Note: the PDK is modified. The flow below ran on IHP SG13G2 with a modified .lib file, in which the cells' delays, pin capacitances and power were randomly rescaled. The results are therefore not those of the original IHP SG13G2. The other PDK files (.lef, .gds, wire RC) are unchanged.

`config.mk`:
```
export PLATFORM = ihp-sg13g2
export DESIGN_NAME = rect_blitter
export DESIGN_NICKNAME = d
export VERILOG_FILES = /design/src/rtl/rect_blitter.sv
export SDC_FILE = /design/constraint.sdc
export NUM_CORES = 1
export LEC_CHECK = 0
export BUFFER_PORTS_ARGS = -buffer_cell sg13g2_buf_2
export CAP_MARGIN = 20
export CORE_MARGIN = 20
export CORE_UTILIZATION = 40
export CTS_BUF_LIST = sg13g2_buf_8
export CTS_CLUSTER_DIAMETER = 80
export CTS_CLUSTER_SIZE = 6
export DETAILED_ROUTE_END_ITERATION = 8
export LIB_FILES = /design/modified/sg13g2_stdcell_typ_1p20V_25C.lib
export MAX_ROUTING_LAYER = Metal4
export PLACE_DENSITY = 0.59
export SLEW_MARGIN = 20
export SYNTH_ARGS = -nofsm -noshare
export SYNTH_HDL_FRONTEND = slang
export SYNTH_SLANG_ARGS = --single-unit
export TNS_END_PERCENT = 20
```
`constraint.sdc`:
```
create_clock -name clk -period 2.99 [get_ports clk]
set_clock_uncertainty 0.1 [all_clocks]
set_input_delay 0.299 -clock clk [delete_from_list [all_inputs] [get_ports clk]]
set_output_delay 0.299 -clock clk [all_outputs]
set_load 0.02 [all_outputs]
```
`src/rtl/rect_blitter.sv`:
```
// Rectangle rasteriser: one start pulse emits a clipped, row-major pixel stream
// for fill, erase or outline modes, and ends with a one-cycle done pulse.
module rect_blitter #(
  parameter int X_W      = 8,
  parameter int Y_W      = 7,
  parameter int SIZE_W   = 5,
  parameter int C_W      = 3,
  parameter int X_MAX    = 159,
  parameter int Y_MAX    = 119,
  parameter int BG_COLOR = 0
) (
  input  logic              clk,
  input  logic              reset,
  input  logic              start,
  input  logic [X_W-1:0]    x_in,
  input  logic [Y_W-1:0]    y_in,
  input  logic [SIZE_W-1:0] width,
  input  logic [SIZE_W-1:0] height,
  input  logic [C_W-1:0]    c_in,
  input  logic [1:0]        mode,
  output logic              busy,
  output logic              plot,
  output logic [X_W-1:0]    x_out,
  output logic [Y_W-1:0]    y_out,
  output logic [C_W-1:0]    c_out,
  output logic              done
);

  localparam int XS = X_W + 1;
  localparam int YS = Y_W + 1;
  localparam logic [XS-1:0]  X_LIM = XS'(X_MAX);
  localparam logic [YS-1:0]  Y_LIM = YS'(Y_MAX);
  localparam logic [C_W-1:0] BG    = C_W'(BG_COLOR);

  typedef enum logic [1:0] {S_IDLE, S_DRAW, S_DONE} state_t;

  state_t              state_q, state_d;
  logic [SIZE_W-1:0]   cx_q, cx_d, cy_q, cy_d;
  logic [SIZE_W-1:0]   w_q, w_d, h_q, h_d;
  logic [X_W-1:0]      x0_q, x0_d;
  logic [Y_W-1:0]      y0_q, y0_d;
  logic [C_W-1:0]      col_q, col_d;
  logic                outline_q, outline_d;

  logic                busy_q, busy_d, plot_q, plot_d, done_q, done_d;
  logic [X_W-1:0]      x_out_q, x_out_d;
  logic [Y_W-1:0]      y_out_q, y_out_d;
  logic [C_W-1:0]      c_out_q, c_out_d;

  logic [XS-1:0]       sum_x;
  logic [YS-1:0]       sum_y;
  logic                in_draw, border;

  always_comb begin
    state_d   = state_q;
    cx_d      = cx_q;
    cy_d      = cy_q;
    w_d       = w_q;
    h_d       = h_q;
    x0_d      = x0_q;
    y0_d      = y0_q;
    col_d     = col_q;
    outline_d = outline_q;
    case (state_q)
      S_IDLE: begin
        if (start) begin
          x0_d      = x_in;
          y0_d      = y_in;
          w_d       = width;
          h_d       = height;
          col_d     = (mode == 2'b01) ? BG : c_in;
          outline_d = (mode == 2'b10);
          cx_d      = '0;
          cy_d      = '0;
          state_d   = (width == '0 || height == '0) ? S_DONE : S_DRAW;
        end
      end
      S_DRAW: begin
        if (cx_q == w_q - SIZE_W'(1)) begin
          cx_d = '0;
          if (cy_q == h_q - SIZE_W'(1)) state_d = S_DONE;
          else                          cy_d = cy_q + SIZE_W'(1);
        end else begin
          cx_d = cx_q + SIZE_W'(1);
        end
      end
      S_DONE:  state_d = S_IDLE;
      default: state_d = S_IDLE;
    endcase
  end

  // Outputs are derived from next-state values so the registered pixel lines up with its state.
  always_comb begin
    in_draw = (state_d == S_DRAW);
    sum_x   = {1'b0, x0_d} + XS'(cx_d);
    sum_y   = {1'b0, y0_d} + YS'(cy_d);
    border  = (cx_d == '0) || (cx_d == w_d - SIZE_W'(1)) ||
              (cy_d == '0) || (cy_d == h_d - SIZE_W'(1));
    plot_d  = in_draw && (sum_x <= X_LIM) && (sum_y <= Y_LIM) && (!outline_d || border);
    x_out_d = in_draw ? sum_x[X_W-1:0] : '0;
    y_out_d = in_draw ? sum_y[Y_W-1:0] : '0;
    c_out_d = in_draw ? col_d : '0;
    busy_d  = (state_d != S_IDLE);
    done_d  = (state_d == S_DONE);
  end

  always_ff @(posedge clk) begin
    if (reset) begin
      state_q   <= S_IDLE;
      cx_q      <= '0;
      cy_q      <= '0;
      w_q       <= '0;
      h_q       <= '0;
      x0_q      <= '0;
      y0_q      <= '0;
      col_q     <= '0;
      outline_q <= 1'b0;
      busy_q    <= 1'b0;
      plot_q    <= 1'b0;
      done_q    <= 1'b0;
      x_out_q   <= '0;
      y_out_q   <= '0;
      c_out_q   <= '0;
    end else begin
      state_q   <= state_d;
      cx_q      <= cx_d;
      cy_q      <= cy_d;
      w_q       <= w_d;
      h_q       <= h_d;
      x0_q      <= x0_d;
      y0_q      <= y0_d;
      col_q     <= col_d;
      outline_q <= outline_d;
      busy_q    <= busy_d;
      plot_q    <= plot_d;
      done_q    <= done_d;
      x_out_q   <= x_out_d;
      y_out_q   <= y_out_d;
      c_out_q   <= c_out_d;
    end
  end

  assign busy  = busy_q;
  assign plot  = plot_q;
  assign done  = done_q;
  assign x_out = x_out_q;
  assign y_out = y_out_q;
  assign c_out = c_out_q;

endmodule

```
`ihp-sg13g2_excerpts/config.mk`:
```
# From ihp-sg13g2/config.mk (excerpt)
# A value set with ?= is a default, which the design's own settings replace.
export DONT_USE_CELLS += \
sg13g2_lgcp_1 \
sg13g2_sighold \
sg13g2_slgcp_1 \
sg13g2_dfrbp_2
export IO_PLACER_V ?= Metal2
export IO_PLACER_H ?= Metal3
export MIN_ROUTING_LAYER    ?= Metal2
export MAX_ROUTING_LAYER    ?= Metal5
```
`ihp-sg13g2_excerpts/tech.lef`:
```
# From ihp-sg13g2/lef/sg13g2_tech.lef (excerpt)
LAYER Metal2
  TYPE ROUTING ;
  DIRECTION VERTICAL ;
  PITCH 0.48 ;
  WIDTH 0.20 ;
END Metal2
LAYER Metal3
  TYPE ROUTING ;
  DIRECTION HORIZONTAL ;
  PITCH 0.42 ;
  WIDTH 0.20 ;
END Metal3
LAYER Metal4
  TYPE ROUTING ;
  DIRECTION VERTICAL ;
  PITCH 0.48 ;
  WIDTH 0.20 ;
END Metal4
LAYER Metal5
  TYPE ROUTING ;
  DIRECTION HORIZONTAL ;
  PITCH 0.42 ;
  WIDTH 0.20 ;
END Metal5
# From ihp-sg13g2/lef/sg13g2_stdcell.lef (excerpt)
SITE CoreSite
  CLASS CORE ;
  SIZE 0.48 BY 3.78 ;
END CoreSite
```
`ihp-sg13g2_excerpts/setRC.tcl`:
```
# From ihp-sg13g2/setRC.tcl (excerpt)
# kohm/um and pF/um, for estimates until the routed wires are extracted.
set_layer_rc -layer Metal2 -resistance 2.53519E-03 -capacitance 1.69121E-04
set_layer_rc -layer Metal3 -resistance 1.54329E-03 -capacitance 1.82832E-04
set_layer_rc -layer Metal4 -resistance 6.31424E-04 -capacitance 1.66454E-04
set_layer_rc -layer Metal5 -resistance 6.84051E-04 -capacitance 8.57431E-05
set_wire_rc -signal -resistance 2.07259E-03 -capacitance 1.73072E-04
set_wire_rc -clock -resistance 2.48603E-03 -capacitance 1.44812E-04
```
`ihp-sg13g2_excerpts/modified/cells.lib`:
```
/* Modified .lib (not the original IHP SG13G2 values) */
/* Excerpt of the modified library that the flow read. It holds, for a selection of cell families,
   the type with the most total area after synthesis (run 1). Some cells of the worst setup path
   after layout (run 1) are included. Delay tables are given for some arcs of that path, cut to the
   rows and columns near its slews and loads. Of an arc's conditions, only those that set its delay
   on the path are kept. Further tables are examples, with their first few index points only.
   Everything else is left out. */
/* /design/modified/sg13g2_stdcell_typ_1p20V_25C.lib (modified) */
library (sg13g2_stdcell_typ_1p20V_25C) {
  delay_model : table_lookup;
  capacitive_load_unit (1,pf);
  leakage_power_unit : "1pW";
  time_unit : "1ns";
  voltage_unit : "1V";
  input_threshold_pct_fall : 50;
  input_threshold_pct_rise : 50;
  nom_voltage : 1.2;
  output_threshold_pct_fall : 50;
  output_threshold_pct_rise : 50;
  slew_lower_threshold_pct_fall : 20;
  slew_lower_threshold_pct_rise : 20;
  slew_upper_threshold_pct_fall : 80;
  slew_upper_threshold_pct_rise : 80;
  power_lut_template (POWER_7x7ds1) {
    variable_1 : input_transition_time;
    variable_2 : total_output_net_capacitance;
  }
  lu_table_template (TIMING_DELAY_7x7ds1) {
    variable_1 : input_net_transition;
    variable_2 : total_output_net_capacitance;
  }
  power_lut_template (passive_POWER_7x1ds1) {
    variable_1 : input_transition_time;
  }
  cell (sg13g2_a21oi_1) {
    area : 9.072;
    cell_leakage_power : 168.281;
    pin (Y) {
      direction : "output";
      function : "!((A1*A2)+B1)";
      max_capacitance : 0.3;
      internal_power () {
        related_pin : "B1";
        rise_power (POWER_7x7ds1) {
          index_1 ("0.0186, 0.0966");
          index_2 ("0.001, 0.0234");
          values ( \
            "0.00246935, 0.00296204", \
            "0.0024039, 0.00268801" \
          );
        }
      }
    }
    pin (A1) {
      direction : "input";
      capacitance : 0.00298378;
    }
    pin (A2) {
      direction : "input";
      capacitance : 0.003019;
    }
    pin (B1) {
      direction : "input";
      capacitance : 0.00284951;
    }
  }
  cell (sg13g2_a221oi_1) {
    area : 14.5152;
    pin (Y) {
      direction : "output";
      function : "!((A1*A2)+(B1*B2)+C1)";
      max_capacitance : 0.3;
      timing () {
        related_pin : "C1";
        timing_sense : negative_unate;
        timing_type : combinational;
        when : "(!A1 * !A2 * B1 * !B2)";
        cell_rise (TIMING_DELAY_7x7ds1) {
          index_1 ("0.0186, 0.0966");
          index_2 ("0.001, 0.0234");
          values ( \
            "0.0748275, 0.280299", \
            "0.109757, 0.320021" \
          );
        }
      }
    }
    pin (A1) {
      direction : "input";
      capacitance : 0.00293688;
    }
    pin (A2) {
      direction : "input";
      capacitance : 0.00297245;
    }
    pin (B1) {
      direction : "input";
      capacitance : 0.00289528;
    }
    pin (B2) {
      direction : "input";
      capacitance : 0.00299038;
    }
    pin (C1) {
      direction : "input";
      capacitance : 0.00282734;
    }
  }
  cell (sg13g2_and2_1) {
    area : 9.072;
    cell_leakage_power : 247.698;
    pin (X) {
      direction : "output";
      function : "(A*B)";
      max_capacitance : 0.3;
    }
    pin (A) {
      direction : "input";
      capacitance : 0.00226288;
    }
    pin (B) {
      direction : "input";
      capacitance : 0.00225715;
    }
  }
  cell (sg13g2_and3_1) {
    area : 12.7008;
    pin (X) {
      direction : "output";
      function : "(A*B*C)";
      max_capacitance : 0.3;
      timing () {
        related_pin : "A";
        timing_sense : positive_unate;
        timing_type : combinational;
        cell_rise (TIMING_DELAY_7x7ds1) {
          index_1 ("0.0966, 0.174, 0.3294");
          index_2 ("0.001, 0.0234, 0.039");
          values ( \
            "0.230013, 0.373876, 0.45751", \
            "0.273765, 0.420529, 0.504205", \
            "0.337278, 0.488419, 0.572252" \
          );
        }
      }
    }
    pin (A) {
      direction : "input";
      capacitance : 0.00225679;
    }
    pin (B) {
      direction : "input";
      capacitance : 0.00223782;
    }
    pin (C) {
      direction : "input";
      capacitance : 0.00224501;
    }
  }
  cell (sg13g2_buf_1) {
    area : 7.2576;
    cell_leakage_power : 173.198;
    pin (X) {
      direction : "output";
      function : "A";
      max_capacitance : 0.3;
    }
    pin (A) {
      direction : "input";
      capacitance : 0.00203705;
    }
  }
  cell (sg13g2_buf_2) {
    area : 9.072;
    pin (X) {
      direction : "output";
      function : "A";
      max_capacitance : 0.6;
      timing () {
        related_pin : "A";
        timing_sense : positive_unate;
        timing_type : combinational;
        cell_fall (TIMING_DELAY_7x7ds1) {
          index_1 ("0.0966, 0.174, 0.3294");
          index_2 ("0.001, 0.0468");
          values ( \
            "0.138207, 0.227412", \
            "0.172078, 0.263988", \
            "0.219864, 0.31853" \
          );
        }
      }
    }
    pin (A) {
      direction : "input";
      capacitance : 0.00235733;
    }
  }
  cell (sg13g2_dfrbpq_1) {
    area : 48.9888;
    cell_leakage_power : 500.306;
    pin (Q) {
      direction : "output";
      function : "IQ";
      max_capacitance : 0.3;
    }
    pin (CLK) {
      direction : "input";
      capacitance : 0.00293586;
      internal_power () {
        rise_power (passive_POWER_7x1ds1) {
          index_1 ("0.0186, 0.0966");
          values ( \
            "0.0119305, 0.0115133" \
          );
        }
      }
    }
    pin (D) {
      direction : "input";
      capacitance : 0.0015048;
    }
    pin (RESET_B) {
      direction : "input";
      capacitance : 0.00539186;
    }
    ff (IQ,IQN) {
      clear : "RESET_B'";
      clocked_on : "CLK";
      next_state : "D";
    }
  }
  cell (sg13g2_dfrbpq_2) {
    area : 50.8032;
    pin (Q) {
      direction : "output";
      function : "IQ";
      max_capacitance : 0.6;
      timing () {
        related_pin : "CLK";
        timing_sense : non_unate;
        timing_type : rising_edge;
        cell_fall (TIMING_DELAY_7x7ds1) {
          index_1 ("0.0186, 0.0966, 0.174");
          index_2 ("0.001, 0.0468");
          values ( \
            "0.256866, 0.35292", \
            "0.314734, 0.410678", \
            "0.35372, 0.449655" \
          );
        }
      }
    }
    pin (CLK) {
      direction : "input";
      capacitance : 0.0029458;
    }
    pin (D) {
      direction : "input";
      capacitance : 0.00150868;
    }
    pin (RESET_B) {
      direction : "input";
      capacitance : 0.00543856;
    }
    ff (IQ,IQN) {
      clear : "RESET_B'";
      clocked_on : "CLK";
      next_state : "D";
    }
  }
  cell (sg13g2_inv_1) {
    area : 5.4432;
    cell_leakage_power : 57.9629;
    pin (Y) {
      direction : "output";
      function : "!(A)";
      max_capacitance : 0.3;
      timing () {
        related_pin : "A";
        timing_sense : negative_unate;
        timing_type : combinational;
        cell_rise (TIMING_DELAY_7x7ds1) {
          index_1 ("0.0186, 0.0966, 0.174");
          index_2 ("0.001, 0.0234, 0.039");
          values ( \
            "0.0250889, 0.103574, 0.156327", \
            "0.0485967, 0.155402, 0.210257", \
            "0.0603403, 0.196457, 0.257709" \
          );
        }
      }
    }
    pin (A) {
      direction : "input";
      capacitance : 0.00312552;
    }
  }
  cell (sg13g2_mux2_1) {
    area : 18.144;
    cell_leakage_power : 236.485;
    pin (X) {
      direction : "output";
      function : "(!S*A0)+(S*A1)";
      max_capacitance : 0.3;
      timing () {
        related_pin : "S";
        timing_sense : negative_unate;
        timing_type : combinational;
        when : "(A0 * !A1)";
        cell_rise (TIMING_DELAY_7x7ds1) {
          index_1 ("0.0186, 0.0966, 0.174");
          index_2 ("0.001, 0.0234, 0.039");
          values ( \
            "0.197611, 0.316015, 0.390713", \
            "0.254556, 0.373137, 0.447859", \
            "0.28997, 0.408507, 0.483094" \
          );
        }
      }
    }
    pin (A0) {
      direction : "input";
      capacitance : 0.00219663;
    }
    pin (A1) {
      direction : "input";
      capacitance : 0.00227884;
    }
    pin (S) {
      direction : "input";
      capacitance : 0.00398974;
    }
  }
  cell (sg13g2_nand2_1) {
    area : 7.2576;
    cell_leakage_power : 134.055;
    pin (Y) {
      direction : "output";
      function : "!(A*B)";
      max_capacitance : 0.3;
      timing () {
        related_pin : "A";
        timing_sense : negative_unate;
        timing_type : combinational;
        cell_rise (TIMING_DELAY_7x7ds1) {
          index_1 ("0.0186, 0.0966");
          index_2 ("0.001, 0.0234");
          values ( \
            "0.0320324, 0.122473", \
            "0.0616249, 0.182613" \
          );
        }
      }
    }
    pin (A) {
      direction : "input";
      capacitance : 0.00323224;
    }
    pin (B) {
      direction : "input";
      capacitance : 0.00333549;
    }
  }
  cell (sg13g2_nor2_1) {
    area : 7.2576;
    cell_leakage_power : 143.458;
    pin (Y) {
      direction : "output";
      function : "!(A+B)";
      max_capacitance : 0.3;
      timing () {
        related_pin : "A";
        timing_sense : negative_unate;
        timing_type : combinational;
        cell_rise (TIMING_DELAY_7x7ds1) {
          index_1 ("0.0186, 0.0966, 0.174");
          index_2 ("0.001, 0.0234, 0.039");
          values ( \
            "0.0549517, 0.226521, 0.344132", \
            "0.0859499, 0.267292, 0.385299", \
            "0.102793, 0.302867, 0.422378" \
          );
        }
      }
    }
    pin (A) {
      direction : "input";
      capacitance : 0.00340556;
    }
    pin (B) {
      direction : "input";
      capacitance : 0.00326935;
    }
  }
  cell (sg13g2_o21ai_1) {
    area : 9.072;
    cell_leakage_power : 160.833;
    pin (Y) {
      direction : "output";
      function : "!((A1+A2)*B1)";
      max_capacitance : 0.3;
      timing () {
        related_pin : "A2";
        timing_sense : negative_unate;
        timing_type : combinational;
        cell_rise (TIMING_DELAY_7x7ds1) {
          index_1 ("0.0186, 0.0966");
          index_2 ("0.001, 0.0234");
          values ( \
            "0.0643322, 0.238", \
            "0.0966871, 0.277191" \
          );
        }
      }
    }
    pin (A1) {
      direction : "input";
      capacitance : 0.00279839;
    }
    pin (A2) {
      direction : "input";
      capacitance : 0.0027727;
    }
    pin (B1) {
      direction : "input";
      capacitance : 0.00266399;
    }
  }
  cell (sg13g2_or4_1) {
    area : 14.5152;
    cell_leakage_power : 171.27;
    pin (X) {
      direction : "output";
      function : "(A+B+C+D)";
      max_capacitance : 0.3;
      timing () {
        related_pin : "C";
        timing_sense : positive_unate;
        timing_type : combinational;
        cell_fall (TIMING_DELAY_7x7ds1) {
          index_1 ("0.0186, 0.0966, 0.174");
          index_2 ("0.001, 0.0234");
          values ( \
            "0.256007, 0.389431", \
            "0.295472, 0.42988", \
            "0.328376, 0.464099" \
          );
        }
      }
    }
    pin (A) {
      direction : "input";
      capacitance : 0.00191501;
    }
    pin (B) {
      direction : "input";
      capacitance : 0.00184789;
    }
    pin (C) {
      direction : "input";
      capacitance : 0.00182365;
    }
    pin (D) {
      direction : "input";
      capacitance : 0.00176289;
    }
  }
  cell (sg13g2_tiehi) {
    area : 7.2576;
    cell_leakage_power : 111.487;
    pin (L_HI) {
      direction : "output";
      function : "1";
    }
  }
  cell (sg13g2_xnor2_1) {
    area : 14.5152;
    cell_leakage_power : 270.726;
    pin (Y) {
      direction : "output";
      function : "!(A^B)";
      max_capacitance : 0.3;
      timing () {
        related_pin : "B";
        timing_sense : positive_unate;
        timing_type : combinational;
        when : "A";
        cell_fall (TIMING_DELAY_7x7ds1) {
          index_1 ("0.0186, 0.0966, 0.174");
          index_2 ("0.001, 0.0234");
          values ( \
            "0.0877667, 0.199092", \
            "0.126829, 0.241098", \
            "0.152193, 0.267873" \
          );
        }
      }
      internal_power () {
        related_pin : "B";
        rise_power (POWER_7x7ds1) {
          index_1 ("0.0186, 0.0966, 0.174");
          index_2 ("0.001, 0.0234");
          values ( \
            "0.0121706, 0.01212", \
            "0.0116547, 0.0118959", \
            "0.0116633, 0.0119173" \
          );
        }
      }
    }
    pin (A) {
      direction : "input";
      capacitance : 0.00449743;
    }
    pin (B) {
      direction : "input";
      capacitance : 0.00407065;
    }
  }
}
```
The following results are with the modified .lib, not the original.
The excerpt's cells in the synthesized netlist (run 1)
Instances and area
  dfrbpq_1: count 61, area 2988.3 µm²
  a21oi_1: count 46, area 417.3 µm²
  xnor2_1: count 26, area 377.4 µm²
  nor2_1: count 49, area 355.6 µm²
  mux2_1: count 19, area 344.7 µm²
  o21ai_1: count 38, area 344.7 µm²
  nand2_1: count 47, area 341.1 µm²
  and2_1: count 25, area 226.8 µm²
  a221oi_1: count 11, area 159.7 µm²
  buf_1: count 22, area 159.7 µm²
  or4_1: count 9, area 130.6 µm²
  and3_1: count 7, area 88.9 µm²
  buf_2: count 8, area 72.6 µm²
  inv_1: count 13, area 70.8 µm²
  tiehi: count 1, area 7.3 µm²
  other types (21): count 131, area 1536.6 µm²
  total: count 513, area 7622.1 µm²

Slew, load and delay along the final worst setup path (run 1)
Extracted parasitics: loads include the wires, and delays are computed at the effective capacitance, not at the whole load.
Launch
  path kind: register to register
  launch clock arrival: 0.3223 ns
Arc by arc
  dfrbpq_2: pins CLK -> Q, edge in and out rise -> fall, wire delay to the input 0.0000 ns, input slew 0.0433 ns, fanout 4, output load 0.0181 pF, cell delay 0.3110 ns, arrival at the output 0.6333 ns
  xnor2_1: pins B -> Y, edge in and out fall -> fall, wire delay to the input 0.0001 ns, input slew 0.0623 ns, fanout 2, output load 0.0095 pF, cell delay 0.1527 ns, arrival at the output 0.7861 ns
  mux2_1: pins S -> X, edge in and out fall -> rise, wire delay to the input 0.0001 ns, input slew 0.0920 ns, fanout 1, output load 0.0055 pF, cell delay 0.2752 ns, arrival at the output 1.0614 ns
  a22oi_1: pins A1 -> Y, edge in and out rise -> fall, wire delay to the input 0.0001 ns, input slew 0.0725 ns, fanout 4, output load 0.0175 pF, cell delay 0.1739 ns, arrival at the output 1.2354 ns
  buf_2: pins A -> X, edge in and out fall -> fall, wire delay to the input 0.0004 ns, input slew 0.1655 ns, fanout 3, output load 0.0126 pF, cell delay 0.1916 ns, arrival at the output 1.4274 ns
  or4_1: pins C -> X, edge in and out fall -> fall, wire delay to the input 0.0000 ns, input slew 0.0517 ns, fanout 1, output load 0.0076 pF, cell delay 0.3121 ns, arrival at the output 1.7395 ns
  o21ai_1: pins A1 -> Y, edge in and out fall -> rise, wire delay to the input 0.0002 ns, input slew 0.0855 ns, fanout 2, output load 0.0117 pF, cell delay 0.1844 ns, arrival at the output 1.9241 ns
  a22oi_1: pins A1 -> Y, edge in and out rise -> fall, wire delay to the input 0.0002 ns, input slew 0.1638 ns, fanout 3, output load 0.0216 pF, cell delay 0.2510 ns, arrival at the output 2.1754 ns
  buf_2: pins A -> X, edge in and out fall -> fall, wire delay to the input 0.0004 ns, input slew 0.2026 ns, fanout 2, output load 0.0109 pF, cell delay 0.2009 ns, arrival at the output 2.3767 ns
  o21ai_1: pins A2 -> Y, edge in and out fall -> rise, wire delay to the input 0.0000 ns, input slew 0.0509 ns, fanout 3, output load 0.0144 pF, cell delay 0.1829 ns, arrival at the output 2.5596 ns
  and3_1: pins A -> X, edge in and out rise -> rise, wire delay to the input 0.0003 ns, input slew 0.1925 ns, fanout 1, output load 0.0092 pF, cell delay 0.3349 ns, arrival at the output 2.8948 ns
  a21oi_2: pins A2 -> Y, edge in and out rise -> fall, wire delay to the input 0.0001 ns, input slew 0.1085 ns, fanout 1, output load 0.0068 pF, cell delay 0.1049 ns, arrival at the output 2.9998 ns
  a221oi_1: pins C1 -> Y, edge in and out fall -> rise, wire delay to the input 0.0001 ns, input slew 0.0791 ns, fanout 1, output load 0.0025 pF, cell delay 0.1157 ns, arrival at the output 3.1156 ns
At the end point
  arrival time: 3.1156 ns
  data required time: 2.9899 ns
  setup slack: -0.1257 ns

The following results are with the modified .lib, not the original.
==> run metrics, run 1 <==
DRT antenna net count 0; Setup CP Type register to register; Finished Layout Cells 744; die area 31700 um2; Rel. slew slack 84.2%; CTS tree done; Worst-Margin Slew 396 ps; sequential area share after synthesis 39.2%; CTS buffer count 17; router iterations before antenna repair 4; Hold Crit Start reset; Die Ht 178 um; CP Max Fanout 4; Final Max Slew Viols 0; CP Launch Point w_q[2]$_SDFF_PP0_; failing checks fanout limit, setup timing; Top Layer Used Metal4; n_taps 0; Fmax 0.321 GHz; post-layout util between 50 and 60%; worst reg2reg path depth 12; fin nets 776; CP startpoint kind register; Hold Crit Class input port to register; Metal4 routed WL 584 um; WL final 16800 um; Metal3 wire length 6910 um; RR Endpoint plot$_SDFF_PP0_; pwr/cell area 258 nW/um2; yosys warns 1; unrepaired setup endpoints after global routing yes; largest net degree at the start of global routing 17; status complete, but fails checks; Initial Utilization 41.8%; Worst Slack Setup Final -126 ps; unique cell type count in the Yosys netlist 36; commonest non-fill, non-tap cell in the layout buf_1; WL Metal2 9310 um; port bufs 53; routed vias/inst roughly 5.6; launching point of the worst reg2reg path w_q[2]$_SDFF_PP0_; Syn Inst Count 513; n_diodes 0; Clock Sinks 61; setup violators final 6; top cells by area, synth dfrbpq_1 39%, a21oi_1 5.5%, xnor2_1 5.0%; Cells on Worst Hold Path 2; clock input transition at the sequential cells of the worst setup and hold paths 50 ps; DRC 0; Placement Setup Slack -145 ps; vias in the first global route 4195; total negative setup slack -386 ps; CTS Buffer Depth 2; Period minus WS final 3120 ps; most frequent cells in the layout 125 x buf_1, 69 x buf_2, 61 x tiehi; Clock Latency Late Sink ~330 ps; area share of the largest cell type after synthesis 39.2%; average footprint of a synthesized cell approximately 15 um2; clk root buf buf_8; Final Hold Fails 0; first-pass GRT wire length roughly 27000 um; period utilization 104%; WL per Instance 22.6 um; total gr overflow 0; cell area after synthesis roughly 7600 um2; Top FF cell, synth dfrbpq_1; R2R Setup Slk -130 ps; DR iter-0 viols 177; post-DP HPWL 13400 um; Vias between 4000 and 5000; pins over their fanout limit 1; core region area 18200 um2; # IOs 54; crit path DAT between 3000 and 4000 ps; Layout area overhead 25.6%; DP Cell Count 705; Hold EP cy_q[4]$_SDFF_PP0_; proportion of layout cells with a drive suffix above 1 between 10 and 15%; Placer Congestion 0.623; Req. time, crit path 2990 ps; Worst Hold Margin 134 ps; GRT Overall Usage 10.2%; antenna violations before repair 0; crit end category register; VDD IR max ~0.006 V; Synth area leader dfrbpq_1; MaxCap Viol Count 0; FP Rows 35; total number of H-tree levels 4; register bit total from synthesis 61; width of the die 178 um; Pleak about 1000 nW
==> per-stage QoR <==
stage	cell area [um2]	total power [mW]
after floorplan	8060	1.51
after global placement	8950	1.61
after global routing	9580	2.56
after detailed placement	8950	1.62
final	9580	2.47
after CTS	9540	2.48
==> sequential cells by signal, summed over array words and instances (netlist names) <==
signal,cells
busy,1
c_out,3
col_q,3
cx_q,5
cy_q,5
h_q,5
outline_q,1
plot,1
state_q,2
w_q,5
x0_q,8
x_out,8
y0_q,7
y_out,7
==> cell type report <==
class	instances	area, um2
clock inverters	3	16.3
clock buffers	17	401
flip-flops and latches	61	3000
tie cells	61	443
multi-input cells	392	4040
repair buffers	197	1600
fillers	1107	8650
inverters	13	70.8
==> routing by layer <==
layer | GRT usage (%) | up-vias
Metal3 | 10.9 | 113
Metal2 | 19.4 | 1861
Metal5 | - | -
Metal1 | - | 2215
Metal4 | 0.0576 | 0
==> logic make-up after synthesis <==
group | Yosys count | share of synthesized area, %
AO/OA/AOI/OAI | 108 | 14.1
XOR/XNOR | 31 | 5.90
buffers and inverters | 59 | 8.31
flip-flops | 61 | 39.2
multiplexers | 19 | 4.52
other | 1 | 0.0952
AND/OR/NAND/NOR | 234 | 27.8
==> Yosys cell counts, types with 11 or more instances <==
cell,count
and2_1,25
buf_1,22
nand3_1,18
nor2_1,49
nor2b_1,15
dfrbpq_1,61
a221oi_1,11
nand2_1,47
o21ai_1,38
mux2_1,19
xnor2_1,26
inv_1,13
a21oi_1,46
nor3_1,19
==> critical path, stage by stage, from the launching register on <==
cell,delay [ps]
dfrbpq_2,310
xnor2_1,150
mux2_1,280
a22oi_1,170
buf_2,190
or4_1,310
o21ai_1,180
a22oi_1,250
buf_2,200
o21ai_1,180
and3_1,330
a21oi_2,100
a221oi_1,120
==> worst max path at each step <==
stage | depth (start not counted) | slack [ps] | to
after floorplan | 14 | 6 | y_out[5]$_SDFF_PP0_
after global placement | 12 | -90 | plot$_SDFF_PP0_
after detailed placement | 12 | -140 | plot$_SDFF_PP0_
after CTS | 13 | -40 | plot$_SDFF_PP0_
after global routing | 13 | -330 | y_out[5]$_SDFF_PP0_
final | 12 | -130 | plot$_SDFF_PP0_
==> what timing repair did <==
item                       4_1_cts  5_1_grt
setup buffers                   16        3
resized for setup               17        4
pin swaps                       26       19
hold buffers                     0        0
setup endpoints to repair        9       15
==> power breakdown <==
part           internal (mW)  switching [mW]
Clock                  0.597           0.246
Sequential              1.25          0.0118
Combinational          0.184           0.177
Power figures use the tool's default switching activity.
==> run 2: changes to the inputs <==
Settings changed: MAX_ROUTING_LAYER Metal4 to unset.
The following results are with the modified .lib, not the original.
==> run 2 against run 1 <==
The flow still finishes with violations (fanout limit, setup timing). Clock power is essentially flat. Global-route usage shrank 2.9 points. Cell count shrank 0.13%. Maximum frequency shrank 0.33%. First-iteration DRC count shrank 11%. Die area is the same. Setup slack lost 10 ps. Non-clock buffer count shrank 1. Sequential power is essentially flat. Critical path type unchanged. Largest cell class unchanged. Highest routed layer unchanged.
==> run metrics, run 2 (same netlist as run 1, synthesis figures left out) <==
status complete, but fails checks; failing checks fanout limit, setup timing; clock input transition at the sequential cells of the worst setup and hold paths 50 ps (about the same); Rel. slew slack 84.2% (about the same); commonest non-fill, non-tap cell in the layout buf_1; fin nets 775 (-0.13%); router iterations before antenna repair 4 (unchanged); Comb power frac 14.7% (about the same); Period minus WS final 3130 ps (+10.3 ps); Layout area overhead 25.5% (about the same); Clock Sinks 61 (unchanged); MaxCap Viol Count 0 (unchanged); Hold Crit Class input port to register; total gr overflow 0 (unchanged); total number of H-tree levels 4 (unchanged); Req. time, crit path 2990 ps (about the same); vias in the first global route 4170 (-0.60%); Multi-input gate area 4040 um2 (unchanged); port bufs 53 (unchanged); RR Endpoint plot$_SDFF_PP0_; Worst-Margin Slew 396 ps (-0.283 ps); antenna violations before repair 0 (unchanged); hold buffer count at cts 0 (unchanged); Pleak 1050 nW (about the same); n_taps 0 (unchanged); Hold EP cy_q[4]$_SDFF_PP0_; clk root buf buf_8; switching share of power 17.7% (about the same); Initial Utilization 41.8% (unchanged); CTS Buffer Depth 2 (unchanged); n_diodes 0 (unchanged); largest net degree at the start of global routing 17 (unchanged); CP startpoint kind register; crit end category register; # IOs 54 (unchanged); Int Power 2.03 mW (about the same); Fmax 0.320 GHz (-0.33%); DRT antenna net count 0 (unchanged); pins over their fanout limit 1 (unchanged); first-pass GRT wire length 26600 um (-0.14%); crit path DAT 3120 ps (about the same); Die Ht 178 um (unchanged); post-DP HPWL 13400 um (unchanged); Worst Slack Setup Final -136 ps (-10.3 ps); CP Max Fanout 4 (unchanged); Final Hold Fails 0 (unchanged); Vias 4216 (+0.64%); VDD IR max 0.00593 V (-0.53%); Placer Congestion 0.505 (-19%); clock network fraction of total power 34.3% (about the same); setup violators final 7 (+1); worst reg2reg path depth 12 (unchanged); most frequent cells in the layout 124 x buf_1, 69 x buf_2, 61 x tiehi; Worst Hold Margin 136 ps (+1.62 ps); GRT Overall Usage 7.35% (-2.9 points); launching point of the worst reg2reg path w_q[2]$_SDFF_PP0_; sequential share of power 51.1% (about the same); register area 3000 um2 (unchanged); FP Rows 35 (unchanged); sw power 0.435 mW (about the same); Hold Crit Start reset; CTS buffer count 17 (unchanged); Cells on Worst Hold Path 2 (unchanged); Clock Latency Late Sink 320 ps (about the same); routed vias/inst 5.67 (+0.78%); die area 31700 um2 (unchanged); Fillers 1107 (unchanged); width of the die 178 um (unchanged); DR iter-0 viols 158 (-11%); unrepaired setup endpoints after global routing yes; proportion of layout cells with a drive suffix above 1 14.9% (+0.020 points); CTS tree done; WL per Instance 22.6 um (about the same); post-layout util 52.5% (about the same); WL final 16800 um (about the same); pwr/cell area 258 nW/um2 (about the same); Setup CP Type register to register; DRC 0 (unchanged); R2R Setup Slk -140 ps (about the same); period utilization 105% (+0.34 points); Final Max Slew Viols 0 (unchanged); core region area 18200 um2 (unchanged)
-- run 2: cell count changes in the layout (fill, tap and decap cells not counted) --
cell	change
buf_1	-1
-- run 2: critical path, stage by stage, from the launching register on --
cell      delay [ps]
dfrbpq_2         310
xnor2_1          150
mux2_1           270
a22oi_1          180
buf_2            190
or4_1            320
o21ai_1          190
a22oi_1          250
buf_2            200
o21ai_1          180
and3_1           330
a21oi_2          100
a221oi_1         110
-- run 2: layout make-up --
class | count | share of cell area [%]
clock inverter | 3 | 0.171
tie | 61 | 4.63
sequential | 61 | 31.4
clock buffer | 17 | 4.19
inverter | 13 | 0.739
multi-input combinational | 392 | 42.2
timing repair buffer | 196 | 16.7
-- run 2: how the worst max path moves through the flow --
stage / slack [ps] / to / from
4_1_cts: -40 / plot$_SDFF_PP0_ / w_q[4]$_SDFF_PP0_
5_1_grt: -340 / y_out[5]$_SDFF_PP0_ / cy_q[4]$_SDFF_PP0_
3_3_place_gp: -90 / plot$_SDFF_PP0_ / cy_q[4]$_SDFF_PP0_
2_1_floorplan: 6 / y_out[5]$_SDFF_PP0_ / w_q[1]$_SDFF_PP0_
3_5_place_dp: -140 / plot$_SDFF_PP0_ / cy_q[4]$_SDFF_PP0_
6_report: -140 / plot$_SDFF_PP0_ / w_q[2]$_SDFF_PP0_
-- run 2: routing by layer --
layer / part of all wire [%] / routed length (um) / GRT usage, %
Metal3: 41 / 6930 / 10.9
Metal2: 55 / 9220 / 19.5
Metal4: 3.8 / 644 / 0.0576
Metal5: 0 / 0 / 0
-- run 2: power by group through the flow --
stage	registers (mW)	clock network [mW]	logic (mW)
final	1.26	0.844	0.361
after global routing	1.26	0.901	0.395
after CTS	1.26	0.863	0.358
after detailed placement	1.27	0	0.346
after global placement	1.27	0	0.341
after floorplan	1.28	0	0.227
-- run 2: repair_timing --
action,CTS,global route
pin swaps,26,19
gates resized for setup,17,4
hold endpoints to repair,0,0
setup buffers,16,2
setup endpoints to repair,9,15
-- run 2: through the flow --
stage	setup WS (ps)	instance area, um2	power [mW]	std cells	setup TNS [ps]
CTS	-36.0	9540	2.48	741	-50.9
finish	-136	9570	2.47	743	-405
global route	-337	9570	2.56	743	-2340
floorplan	6.45	8060	1.51	573	0
detailed placement	-145	8950	1.62	705	-757
global placement	-87.4	8950	1.61	705	-184
